## config.mk

```make
export PLATFORM = asap7
export DESIGN_NAME = operand_loader
export DESIGN_NICKNAME = d
export VERILOG_FILES = /design/src/rtl/operand_loader.sv
export SDC_FILE = /design/constraint.sdc
export NUM_CORES = 1
export LEC_CHECK = 0
export BUFFER_PORTS_ARGS = -buffer_cell BUFx2_ASAP7_75t_R
export CAP_MARGIN = 20
export CORE_MARGIN = 1.2
export CORE_UTILIZATION = 30
export CORNER = WC
export DETAILED_ROUTE_END_ITERATION = 16
export PLACE_DENSITY = 0.57
export SETUP_SLACK_MARGIN = 15.0
export SLEW_MARGIN = 10
export SYNTH_ARGS = -nofsm -noshare
export SYNTH_HDL_FRONTEND = slang
export SYNTH_SLANG_ARGS = --single-unit
export TNS_END_PERCENT = 50
```

## constraint.sdc

```tcl
# times in ps, capacitances in fF
create_clock -name clk -period 536 [get_ports clk]
set_input_delay 0 -clock clk [delete_from_list [all_inputs] [get_ports clk]]
set_output_delay 0 -clock clk [all_outputs]
set_load 0.5 [all_outputs]
```

## src/rtl/operand_loader.sv

```systemverilog
// operand_loader
// Captures the switch word into NREG operand slots, one slot per debounced
// press of the load button, filling slot 0 first. Flags when every slot of
// the current sequence is filled. A debounced press of the clear button
// restarts the sequence.
//
// Ports:
//   clk        in   system clock; all logic runs on the rising edge
//   reset      in   asynchronous active-low reset; release is synchronous to clk
//   switches   in   [SW]       switch word, sampled when a load is performed
//   btn_load   in   raw load push-button (asynchronous, bouncy, active-high)
//   btn_clear  in   raw clear push-button (asynchronous, bouncy, active-high)
//   data_out   out  [NREG*SW]  packed slots; slot i is at [i*SW +: SW]
//   slot_idx   out  [IW]       index of the next slot to be written
//   all_loaded out  high while every slot holds a value from this sequence
//   load_done  out  one-cycle pulse after the last slot is written
module operand_loader #(
    parameter int SW         = 16,
    parameter int NREG       = 3,
    parameter int DB_CYCLES  = 1000000,
    parameter int WRAP       = 1,
    parameter int CLEAR_DATA = 0
) (
    input  logic                                      clk,
    input  logic                                      reset,
    input  logic [SW-1:0]                             switches,
    input  logic                                      btn_load,
    input  logic                                      btn_clear,
    output logic [NREG*SW-1:0]                        data_out,
    output logic [((NREG > 1) ? $clog2(NREG) : 1)-1:0] slot_idx,
    output logic                                      all_loaded,
    output logic                                      load_done
);

    localparam int IW = (NREG > 1) ? $clog2(NREG) : 1;
    localparam int CW = (DB_CYCLES > 1) ? $clog2(DB_CYCLES + 1) : 1;
    // The counter is compared one short of DB_CYCLES: the edge on which it
    // would reach DB_CYCLES is the edge that accepts the new level.
    localparam logic [CW-1:0] CNT_LAST = CW'(DB_CYCLES - 1);
    localparam logic [IW-1:0] IDX_LAST = IW'(NREG - 1);

    typedef enum logic {
        ST_FILL = 1'b0,
        ST_FULL = 1'b1
    } state_t;

    // Bit 0 = load button, bit 1 = clear button.
    logic [1:0] w_btn_raw;
    logic [1:0] w_press;

    assign w_btn_raw = {btn_clear, btn_load};

    // Per-button conditioning: 2-flop synchronizer, stability counter,
    // rising-edge pulse of the debounced level.
    for (genvar gi = 0; gi < 2; gi++) begin : g_btn
        logic          r_sync1;
        logic          r_sync2;
        logic          r_level;
        logic          r_level_d;
        logic          r_pulse;
        logic [CW-1:0] r_cnt;

        always_ff @(posedge clk or negedge reset) begin
            if (!reset) begin
                r_sync1   <= 1'b0;
                r_sync2   <= 1'b0;
                r_level   <= 1'b0;
                r_level_d <= 1'b0;
                r_pulse   <= 1'b0;
                r_cnt     <= '0;
            end else begin
                r_sync1 <= w_btn_raw[gi];
                r_sync2 <= r_sync1;
                if (r_sync2 != r_level) begin
                    if (r_cnt == CNT_LAST) begin
                        r_level <= r_sync2;
                        r_cnt   <= '0;
                    end else begin
                        r_cnt <= r_cnt + CW'(1);
                    end
                end else begin
                    // Any glitch back to the accepted level restarts the count.
                    r_cnt <= '0;
                end
                r_level_d <= r_level;
                r_pulse   <= r_level & ~r_level_d;
            end
        end

        assign w_press[gi] = r_pulse;
    end

    logic w_load_pulse;
    logic w_clr_pulse;

    assign w_load_pulse = w_press[0];
    assign w_clr_pulse  = w_press[1];

    state_t          r_state;
    state_t          w_state_next;
    logic [IW-1:0]   r_slot_idx;
    logic [IW-1:0]   w_idx_next;
    logic            r_all_loaded;
    logic            w_all_next;
    logic            r_load_done;
    logic            w_done_next;
    logic            w_wr_en;
    logic [IW-1:0]   w_wr_idx;
    logic            w_clr_data;

    always_ff @(posedge clk or negedge reset) begin
        if (!reset) begin
            r_state      <= ST_FILL;
            r_slot_idx   <= '0;
            r_all_loaded <= 1'b0;
            r_load_done  <= 1'b0;
        end else begin
            r_state      <= w_state_next;
            r_slot_idx   <= w_idx_next;
            r_all_loaded <= w_all_next;
            r_load_done  <= w_done_next;
        end
    end

    always_comb begin
        w_state_next = r_state;
        w_idx_next   = r_slot_idx;
        w_all_next   = r_all_loaded;
        w_done_next  = 1'b0;
        w_wr_en      = 1'b0;
        w_wr_idx     = r_slot_idx;
        w_clr_data   = 1'b0;

        // Clear takes priority over a simultaneous load: nothing is written.
        if (w_clr_pulse) begin
            w_state_next = ST_FILL;
            w_idx_next   = '0;
            w_all_next   = 1'b0;
            w_clr_data   = (CLEAR_DATA != 0);
        end else if (w_load_pulse) begin
            case (r_state)
                ST_FILL: begin
                    w_wr_en = 1'b1;
                    if (r_slot_idx == IDX_LAST) begin
                        w_state_next = ST_FULL;
                        w_idx_next   = '0;
                        w_all_next   = 1'b1;
                        w_done_next  = 1'b1;
                    end else begin
                        w_idx_next = r_slot_idx + IW'(1);
                    end
                end
                ST_FULL: begin
                    if (WRAP != 0) begin
                        w_wr_en  = 1'b1;
                        w_wr_idx = '0;
                        if (NREG == 1) begin
                            // A single slot is complete again immediately.
                            w_done_next = 1'b1;
                        end else begin
                            w_state_next = ST_FILL;
                            w_idx_next   = IW'(1);
                            w_all_next   = 1'b0;
                        end
                    end
                end
                default: begin
                    w_state_next = ST_FILL;
                end
            endcase
        end
    end

    for (genvar gi = 0; gi < NREG; gi++) begin : g_slot
        logic [SW-1:0] r_slot;

        always_ff @(posedge clk or negedge reset) begin
            if (!reset) begin
                r_slot <= '0;
            end else if (w_clr_data) begin
                r_slot <= '0;
            end else if (w_wr_en && (w_wr_idx == IW'(gi))) begin
                r_slot <= switches;
            end
        end

        assign data_out[gi*SW +: SW] = r_slot;
    end

    assign slot_idx   = r_slot_idx;
    assign all_loaded = r_all_loaded;
    assign load_done  = r_load_done;

endmodule

```

==> impl_metrics.py, run 1 <==
metrics = {
    "clock_network": {
        "worstSkewPairLatency_ps": 99,
        "cts.sinks": 103,
        "clock_path_buffers": 2,
        "root_buffer": "BUFx4",
        "cts_tree": "done",
        "cts_max_level": 3,
        "cts_setup_buffers": 0,
        "postCtsHoldBufs": 78,
        "clk_pin_slew_ps": 46,
        "cts_buffers": 9,
    },
    "timing": {
        "fin_crit_sh": 0.802,
        "setup_viol_count_final": 0,
        "max_freq_ghz": 2.33,
        "hold-worst-slack_ps": 7.77,
        "finalSetupTns_ps": 0,
        "maxSlewViolCount": 0,
        "tightest_slew_ps": 228,
        "skew_ps": 8.55,
        "rsz0062_at_grt": "no",
        "relSlewSlack": 0.287,
        "setup_slack_ps": 106,
        "period_minus_slack_ps": 430,
        "finalHoldViolations": 0,
    },
    "hold_path": {
        "hp-class": "input port to async pin",
    },
    "worst_setup_path": {
        "ff2ff_setup_slack_ps": 106,
        "start_kind": "flip-flop",
        "endpoint_kind": "flip-flop",
        "worst_ep_required_time_ps": 603,
        "rr_endpoint": "g_btn[1].r_cnt[15]",
        "r2r_start": "g_btn[1].r_cnt[0]",
        "cp_max_fo": 6,
        "cp_slowest_stage_delay_ps": 127,
        "slowest_stage": "DFFASRHQNx1",
        "worst_r2r_path_depth": 4,
        "crit_chain": "OR5x2 > OR4x1 > OR3x1 > AOI221x1",
        "crit_type": "flip-flop to flip-flop",
        "worstPathArrival_ps": 497,
    },
    "final_layout": {
        "layout.nets": 714,
        "area_growth_pct": 27.7,
        "fin_area_sq_um": 88.4,
        "final_cell_mix": "BUFx2, DFFASRHQNx1, TIEHIx1, INVx1, NAND2x1",
        "diodes": 0,
        "stdcell_count": 809,
        "post-route-util": 0.394,
        "final_common_cell": "BUFx2",
        "drive_above_1_share": 0.381,
    },
    "synth": {
        "synthesis.area_sq_um": 69.2,
        "synth_top_area_frac": 0.564,
        "synth-xor-area-share": 0.0185,
        "yosys.area_share.simple": 0.213,
        "yosysUniqueCellTypes": 31,
        "avgSynthCellArea_sq_um": 0.155,
        "ys_ff_latch": 103,
        "synth_comb_area_leader": "simple AND/OR/NAND/NOR gates",
        "synth_warnings": 1,
        "synth.yosys.seq_area_share": 0.564,
        "synthAdderAreaFrac": 0,
        "yosys.area.top_type": "DFFASRHQNx1",
        "netlist_instances": 446,
        "ys_top_cells_by_area": "DFFASRHQNx1, NAND2x1, OA21x2",
        "synth_compound_area_frac": 0.135,
    },
    "place": {
        "dp_cells": 715,
        "globalplace.congestion": 0.533,
        "dpl.hpwl_um": 902,
        "numPortBuffers": 71,
        "dpl_cell_area_sq_um": 81.0,
        "dp_slack_ps": 111,
    },
    "route": {
        "dr.first_iter.drc_count": 100,
        "totalWireLength_um": 1330,
        "wire_per_inst_um": 1.64,
        "ant_nets": 0,
        "firstDrtPassIters": 3,
        "viasPerCell": 5.96,
        "num_vias": 4824,
        "route.detailed.drc": 0,
    },
    "floorplanning": {
        "core.rowCount": 55,
        "die_area_sq_um": 309,
        "start_util": 0.308,
        "chipHeight_um": 17.6,
        "core-area_sq_um": 225,
        "die_w_um": 17.6,
        "ios": 72,
    },
    "grt": {
        "gr-total-overflow": 0,
        "grt_pass1_wl_um": 2180,
        "grt_use_total": 0.0535,
        "grt_pass1_vias": 4569,
        "grt_max_degree": 64,
    },
    "pwr": {
        "power_frac_clock": 0.437,
        "combPwrFrac": 0.099,
        "ir_worst_vdd_mv": 0.787,
        "totalPowerFinal_mw": 0.217,
        "swShare": 0.339,
        "p_leak_nw": 973,
        "p_seq_frac": 0.465,
        "power_density_nw_per_um2": 2460,
        "p_int_mw": 0.143,
        "p_switching_mw": 0.0736,
    },
    "status": {
        "status": "finished, final reports clean",
    },
    "job": {
        "drv_cap": 0,
    },
}
## sequential cells by signal, indices dropped and copies added, names as in the netlist
name,count
g_slot.r_slot,48
g_btn.r_cnt,40
g_btn.r_level,2
g_btn.r_level_d,2
g_btn.r_pulse,2
g_btn.r_sync1,2
g_btn.r_sync2,2
slot_idx,2
all_loaded,1
load_done,1
r_state,1
## Yosys cell counts
master         n
DFFASRHQNx1  103
INVx1         73
NAND2x1       52
OA21x2        36
AND2x2        24
OR3x1         21
AND3x1        19
OAI21x1       17
AO21x1        16
BUFx2         14
OR4x1         14
OR2x2          8
AND3x2         6
XOR2x2         6
OR5x1          5
NOR2x1         4
OA211x2        4
AO31x2         3
NOR3x1         3
AOI21x1        2
BUFx3          2
BUFx6f         2
OA31x2         2
OR4x2          2
XNOR2x2        2
AO211x2        1
AOI221x1       1
INVx2          1
OR3x2          1
OR5x2          1
TIEHIx1        1
## metal layers
metal	vias up	routed length [um]	track usage
M5	2	33	0.0166
M1	1835	-	-
M4	41	117	0.0151
M2	2726	537	0.126
M3	220	639	0.104
M6	0	0	0
M7	-	0	0
## worst max-delay path: cells and delay by family, from the launching register on
family | cells | cell delay, ps
and+or+nand+nor | 3 | 248
DFF | 1 | 127
AOI/OAI and AO/OA | 1 | 23
## cells by family after synthesis
family                 after synthesis
XOR/XNOR                             8
AO/OA/AOI/OAI                       82
other                                1
flip-flops                         103
AND/OR/NAND/NOR                    160
buffers and inverters               92
## power groups by stage
stage / combinational [mW] / sequential, mW / clock [mW]
finish: 0.0214 / 0.101 / 0.0948
global route: 0.0231 / 0.101 / 0.103
CTS: 0.0213 / 0.101 / 0.0975
detailed placement: 0.0151 / 0.104 / 0
global placement: 0.0150 / 0.104 / 0
floorplan: 0.00822 / 0.104 / 0
## worst max path at each step
stage | start | endpoint | slack (ps) | cells after the start
after floorplan | g_btn[1].r_cnt[0] | g_btn[1].r_cnt[16] | 114 | 5
after global placement | g_btn[1].r_cnt[0] | g_btn[1].r_cnt[15] | 120 | 4
after detailed placement | g_btn[1].r_cnt[0] | g_btn[1].r_cnt[15] | 111 | 4
after CTS | g_btn[1].r_cnt[0] | g_btn[1].r_cnt[15] | 107 | 4
after global routing | slot_idx[1] | g_slot[0].r_slot[12] | 96 | 4
final | g_btn[1].r_cnt[0] | g_btn[1].r_cnt[15] | 106 | 4
## layout make-up
type	count	area [sq um]
Fill cell	1081	136
Sequential cell	103	39.0
Multi-Input combinational cell	250	25.4
Timing Repair Buffer	153	11.4
Tie cell	103	4.51
Inverter	74	3.25
Tap cell	110	3.21
Clock buffer	10	1.12
Clock inverter	6	0.525
Power figures use the tool's default switching activity.
==> run 2, diff against run 1 <==
- clock period: 536 -> 440 ps (I/O delays scaled with it)
==> impl_metrics.py, run 2 (synthesis results as in run 1) <==
metrics = {
    "pwr": {
        "ir_worst_vdd_mv": 1.08,
        "swShare": 0.332,
        "p_seq_frac": 0.448,
        "combPwrFrac": 0.101,
        "p_leak_nw": 1000,
        "totalPowerFinal_mw": 0.273,
        "power_frac_clock": 0.451,
        "p_switching_mw": 0.0905,
        "power_density_nw_per_um2": 3040,
        "p_int_mw": 0.181,
    },
    "job": {
        "drv_cap": 0,
    },
    "floorplanning": {
        "chipHeight_um": 17.6,
        "die_w_um": 17.6,
        "start_util": 0.308,
        "core-area_sq_um": 225,
        "core.rowCount": 55,
        "die_area_sq_um": 309,
        "ios": 72,
    },
    "final_layout": {
        "largest-register": "g_slot.r_slot",
        "multi_input_area_sq_um": 25.4,
        "final_cell_mix": "BUFx2, DFFASRHQNx1, TIEHIx1, INVx1, NAND2x1",
        "largest_reg_flops": 48,
        "num-fill-cells": 1085,
        "layout.nets": 730,
        "regArea_sq_um": 39.0,
        "area_growth_pct": 29.7,
        "final_common_cell": "BUFx2",
        "diodes": 0,
        "stdcell_count": 825,
        "reg_top3": "g_slot.r_slot x48, g_btn.r_cnt x40",
        "drive_above_1_share": 0.394,
    },
    "timing": {
        "max_freq_ghz": 2.40,
        "rsz0062_at_grt": "yes",
        "tightest_slew_ps": 130,
        "finalSetupTns_ps": 0,
        "relSlewSlack": 0.593,
        "setup_viol_count_final": 0,
        "finalHoldViolations": 0,
        "skew_ps": 6.98,
        "maxSlewViolCount": 0,
        "fin_crit_sh": 0.945,
        "period_minus_slack_ps": 416,
    },
    "route": {
        "viasPerCell": 5.91,
        "wl_m2_um": 556,
        "num_vias": 4878,
        "firstDrtPassIters": 4,
        "route.m3.wl_um": 624,
        "ant_nets": 0,
        "wire_per_inst_um": 1.60,
        "dr.first_iter.drc_count": 93,
        "route.detailed.drc": 0,
        "wl_m4_um": 106,
        "maxUsedRoutingLayer": "M5",
        "totalWireLength_um": 1320,
    },
    "grt": {
        "grt_use_total": 0.0531,
        "grt_pass1_wl_um": 2170,
        "gr-total-overflow": 0,
        "grt_pass1_vias": 4585,
        "grt_max_degree": 59,
    },
    "worst_setup_path": {
        "crit_chain": "OR4x1 > OR3x1 > XOR2x2 > AND2x2",
        "cp_max_fo": 9,
        "start_kind": "flip-flop",
        "cp_slowest_stage_delay_ps": 114,
        "slowest_stage": "DFFASRHQNx1",
        "worstPathArrival_ps": 486,
        "endpoint_kind": "flip-flop",
        "crit_type": "flip-flop to flip-flop",
        "worst_ep_required_time_ps": 511,
    },
    "place": {
        "globalplace.congestion": 0.538,
        "numPortBuffers": 71,
        "dpl.hpwl_um": 934,
        "dp_cells": 730,
    },
    "clock_network": {
        "clock_path_buffers": 2,
        "cts_max_level": 3,
        "cts_buffers": 9,
        "cts_tree": "done",
        "root_buffer": "BUFx4",
        "worstSkewPairLatency_ps": 98,
        "cts.sinks": 103,
        "clk_pin_slew_ps": 49,
    },
    "hold_path": {
        "hp-class": "input port to async pin",
    },
    "status": {
        "status": "finished, final reports clean",
    },
}
## run 2: cell count changes in the layout (fill, tap and decap cells not counted), sizes merged
cell	change
INV	-1
BUF	+17
## run 2: timing repair
item | in CTS | in global routing
endpoints found under the setup margin | 0 | 2
hold buffers | 78 | 0
setup buffers | 0 | 1
endpoints found under the hold margin | 108 | 0
## run 2: per-stage QoR
step	util	cell area, sq um	setup slack [ps]	hold WS, ps
after CTS	0.400	89.7	24.8	4.53
after global placement	0.366	82.1	37.0	7.21
final	0.400	89.8	24.2	5.85
after floorplan	-	73.7	18.0	-28.2
after global routing	0.400	89.8	12.2	1.72
after detailed placement	0.366	82.1	30.3	6.98
## run 2: power by group through the flow
stage / clock, mW / sequential [mW] / combinational, mW
6_report: 0.123 / 0.122 / 0.0275
3_3_place_gp: 0 / 0.126 / 0.0196
4_1_cts: 0.126 / 0.122 / 0.0273
2_1_floorplan: 0 / 0.127 / 0.00989
5_1_grt: 0.133 / 0.122 / 0.0295
3_5_place_dp: 0 / 0.126 / 0.0197
## run 2: routing by layer
metal	GRT usage	vias to the layer above
M4	0.0142	36
M6	0	0
M2	0.127	2741
M5	0.0154	0
M1	-	1867
M7	0	-
M3	0.104	234
## run 2: worst paths after layout
| kind | from | endpoint | slack (ps) | cells after the start |
|---|---|---|---|---|
| max | g_btn[0].r_cnt[2] | g_btn[0].r_cnt[12] | 24 | 4 |
| min | reset | g_slot[0].r_slot[11] | 6 | 5 |
| max reg2reg | g_btn[0].r_cnt[2] | g_btn[0].r_cnt[12] | 24 | 4 |
| min reg2reg | g_btn[1].r_sync1 | g_btn[1].r_sync2 | 67 | 1 |
| max in group asynchronous | reset | g_btn[0].r_cnt[12] | 373 | 5 |
| min in group clk | switches[8] | g_slot[1].r_slot[8] | 9 | 5 |
## run 2: layout make-up
class	instances	area share
repair buffers	169	0.140
flip-flops and latches	103	0.435
multi-input cells	250	0.283
well taps	110	0.0357
clock inverters	5	0.00520
inverters	74	0.0362
tie cells	103	0.0502
clock buffers	11	0.0148
## run 2: worst max-delay path: cells and delay by family, from the launching register on
family | cells | cell delay [ps]
AND/OR/NAND/NOR | 3 | 210
flip-flops | 1 | 114
XOR/XNOR | 1 | 61
==> run 3, diff against run 2 <==
- CORE_ASPECT_RATIO: unset -> 0.9
==> impl_metrics.py, run 3 (synthesis results as in run 1) <==
metrics = {
    "status": {
        "status": "finished, final reports clean",
    },
    "route": {
        "totalWireLength_um": 1360,
        "route.detailed.drc": 0,
        "wire_per_inst_um": 1.65,
        "ant_nets": 0,
        "firstDrtPassIters": 4,
        "wl_m4_um": 100,
        "dr.first_iter.drc_count": 91,
        "wl_m2_um": 582,
        "viasPerCell": 5.96,
        "route.m3.wl_um": 651,
        "num_vias": 4900,
    },
    "pwr": {
        "p_switching_mw": 0.0909,
        "swShare": 0.339,
        "ir_worst_vdd_mv": 1.21,
        "totalPowerFinal_mw": 0.268,
        "p_leak_nw": 1010,
        "p_int_mw": 0.176,
        "combPwrFrac": 0.103,
        "p_seq_frac": 0.456,
        "power_frac_clock": 0.441,
        "power_density_nw_per_um2": 2990,
    },
    "timing": {
        "finalHoldViolations": 0,
        "setup_viol_count_final": 0,
        "skew_ps": 8.72,
        "max_freq_ghz": 2.40,
        "setup_slack_ps": 23.7,
        "finalSetupTns_ps": 0,
        "relSlewSlack": 0.584,
        "tightest_slew_ps": 133,
        "rsz0062_at_grt": "yes",
        "hold-worst-slack_ps": 3.24,
        "period_minus_slack_ps": 416,
        "maxSlewViolCount": 0,
        "fin_crit_sh": 0.946,
    },
    "place": {
        "dp_cells": 726,
        "dpl.hpwl_um": 946,
        "numPortBuffers": 71,
        "dpl_cell_area_sq_um": 82.1,
        "globalplace.congestion": 0.539,
        "dp_slack_ps": 28.2,
    },
    "worst_setup_path": {
        "start_kind": "flip-flop",
        "endpoint_kind": "flip-flop",
        "cp-startpoint": "g_btn[0].r_cnt[2]",
        "cp_max_fo": 9,
        "crit_type": "flip-flop to flip-flop",
        "worstPathArrival_ps": 486,
        "worst_ep_required_time_ps": 509,
        "r2r_start": "g_btn[0].r_cnt[2]",
    },
    "final_layout": {
        "final_common_cell": "BUFx2",
        "largest-register": "g_slot.r_slot",
        "regArea_sq_um": 39.0,
        "largest_reg_flops": 48,
        "reg_top3": "g_slot.r_slot x48, g_btn.r_cnt x40",
        "post-route-util": 0.401,
        "multi_input_area_sq_um": 25.4,
        "layout.nets": 733,
        "area_growth_pct": 29.7,
        "diodes": 0,
        "fin_area_sq_um": 89.8,
        "num-fill-cells": 1085,
        "final_cell_mix": "BUFx2, DFFASRHQNx1, TIEHIx1, INVx1, NAND2x1",
        "stdcell_count": 822,
        "drive_above_1_share": 0.397,
    },
    "clock_network": {
        "clock_path_buffers": 2,
        "cts_buffers": 9,
        "root_buffer": "BUFx4",
        "clk_pin_slew_ps": 48,
        "worstSkewPairLatency_ps": 98,
        "cts.sinks": 103,
        "cts_max_level": 3,
        "cts_tree": "done",
    },
    "floorplanning": {
        "die_area_sq_um": 309,
        "core-area_sq_um": 224,
        "start_util": 0.309,
        "die_w_um": 18.4,
        "core.rowCount": 52,
        "ios": 72,
        "chipHeight_um": 16.8,
    },
    "grt": {
        "grt_pass1_vias": 4589,
        "gr-total-overflow": 0,
        "grt_use_total": 0.0543,
        "grt_pass1_wl_um": 2240,
        "grt_max_degree": 48,
    },
    "hold_path": {
        "hp-class": "input port to async pin",
    },
    "job": {
        "drv_cap": 0,
    },
}
[run 3: cell count changes in the layout (fill, tap and decap cells not counted)]
cell / delta
BUFx2: +4
BUFx6f: +2
BUFx10: -2
BUFx3: +1
BUFx5: -1
INVx2: -1
INVx3: -1
INVx8: +1
[run 3: cell type report]
class	instances	area share
Inverter	74	0.0364
Tie cell	103	0.0502
Timing Repair Buffer	172	0.143
Multi-Input combinational cell	250	0.283
Sequential cell	103	0.435
Clock buffer	12	0.0138
Clock inverter	4	0.00520
Tap cell	104	0.0338
[run 3: power groups by stage]
stage	logic, mW	registers [mW]	clock network [mW]
CTS	0.0274	0.122	0.122
finish	0.0277	0.122	0.118
global placement	0.0198	0.126	0
floorplan	0.00989	0.127	0
global route	0.0297	0.122	0.128
detailed placement	0.0200	0.126	0
[run 3: layer usage]
metal  GRT usage  part of all wire  up-vias
M5        0.0118             0.019        0
M7             0                 0        -
M3         0.106              0.48      207
M2         0.130              0.43     2788
M6             0                 0        0
M4        0.0179             0.074       32
M1             -                 -     1873
[run 3: timing repair]
| item | CTS | global route |
|---|---|---|
| hold endpoints to repair | 97 | 0 |
| endpoints found under the setup margin | 0 | 11 |
| setup buffers | 0 | 2 |
| hold buffers | 78 | 0 |
[run 3: critical path: stages, from the launching register on]
cell and delay (ps):
DFFASRHQNx1 115, OR4x1 101, OR3x1 81, XOR2x2 61
AND2x2 28
[run 3: final timing paths]
path | endpoint | depth (start not counted) | slack [ps]
setup / recovery | g_btn[0].r_cnt[12] | 4 | 24
hold / removal | g_slot[1].r_slot[5] | 5 | 3
setup reg to reg | g_btn[0].r_cnt[12] | 4 | 24
hold reg to reg | g_btn[0].r_sync2 | 1 | 63
max in group asynchronous | g_btn[0].r_cnt[15] | 5 | 375
min in group clk | g_slot[1].r_slot[9] | 5 | 11
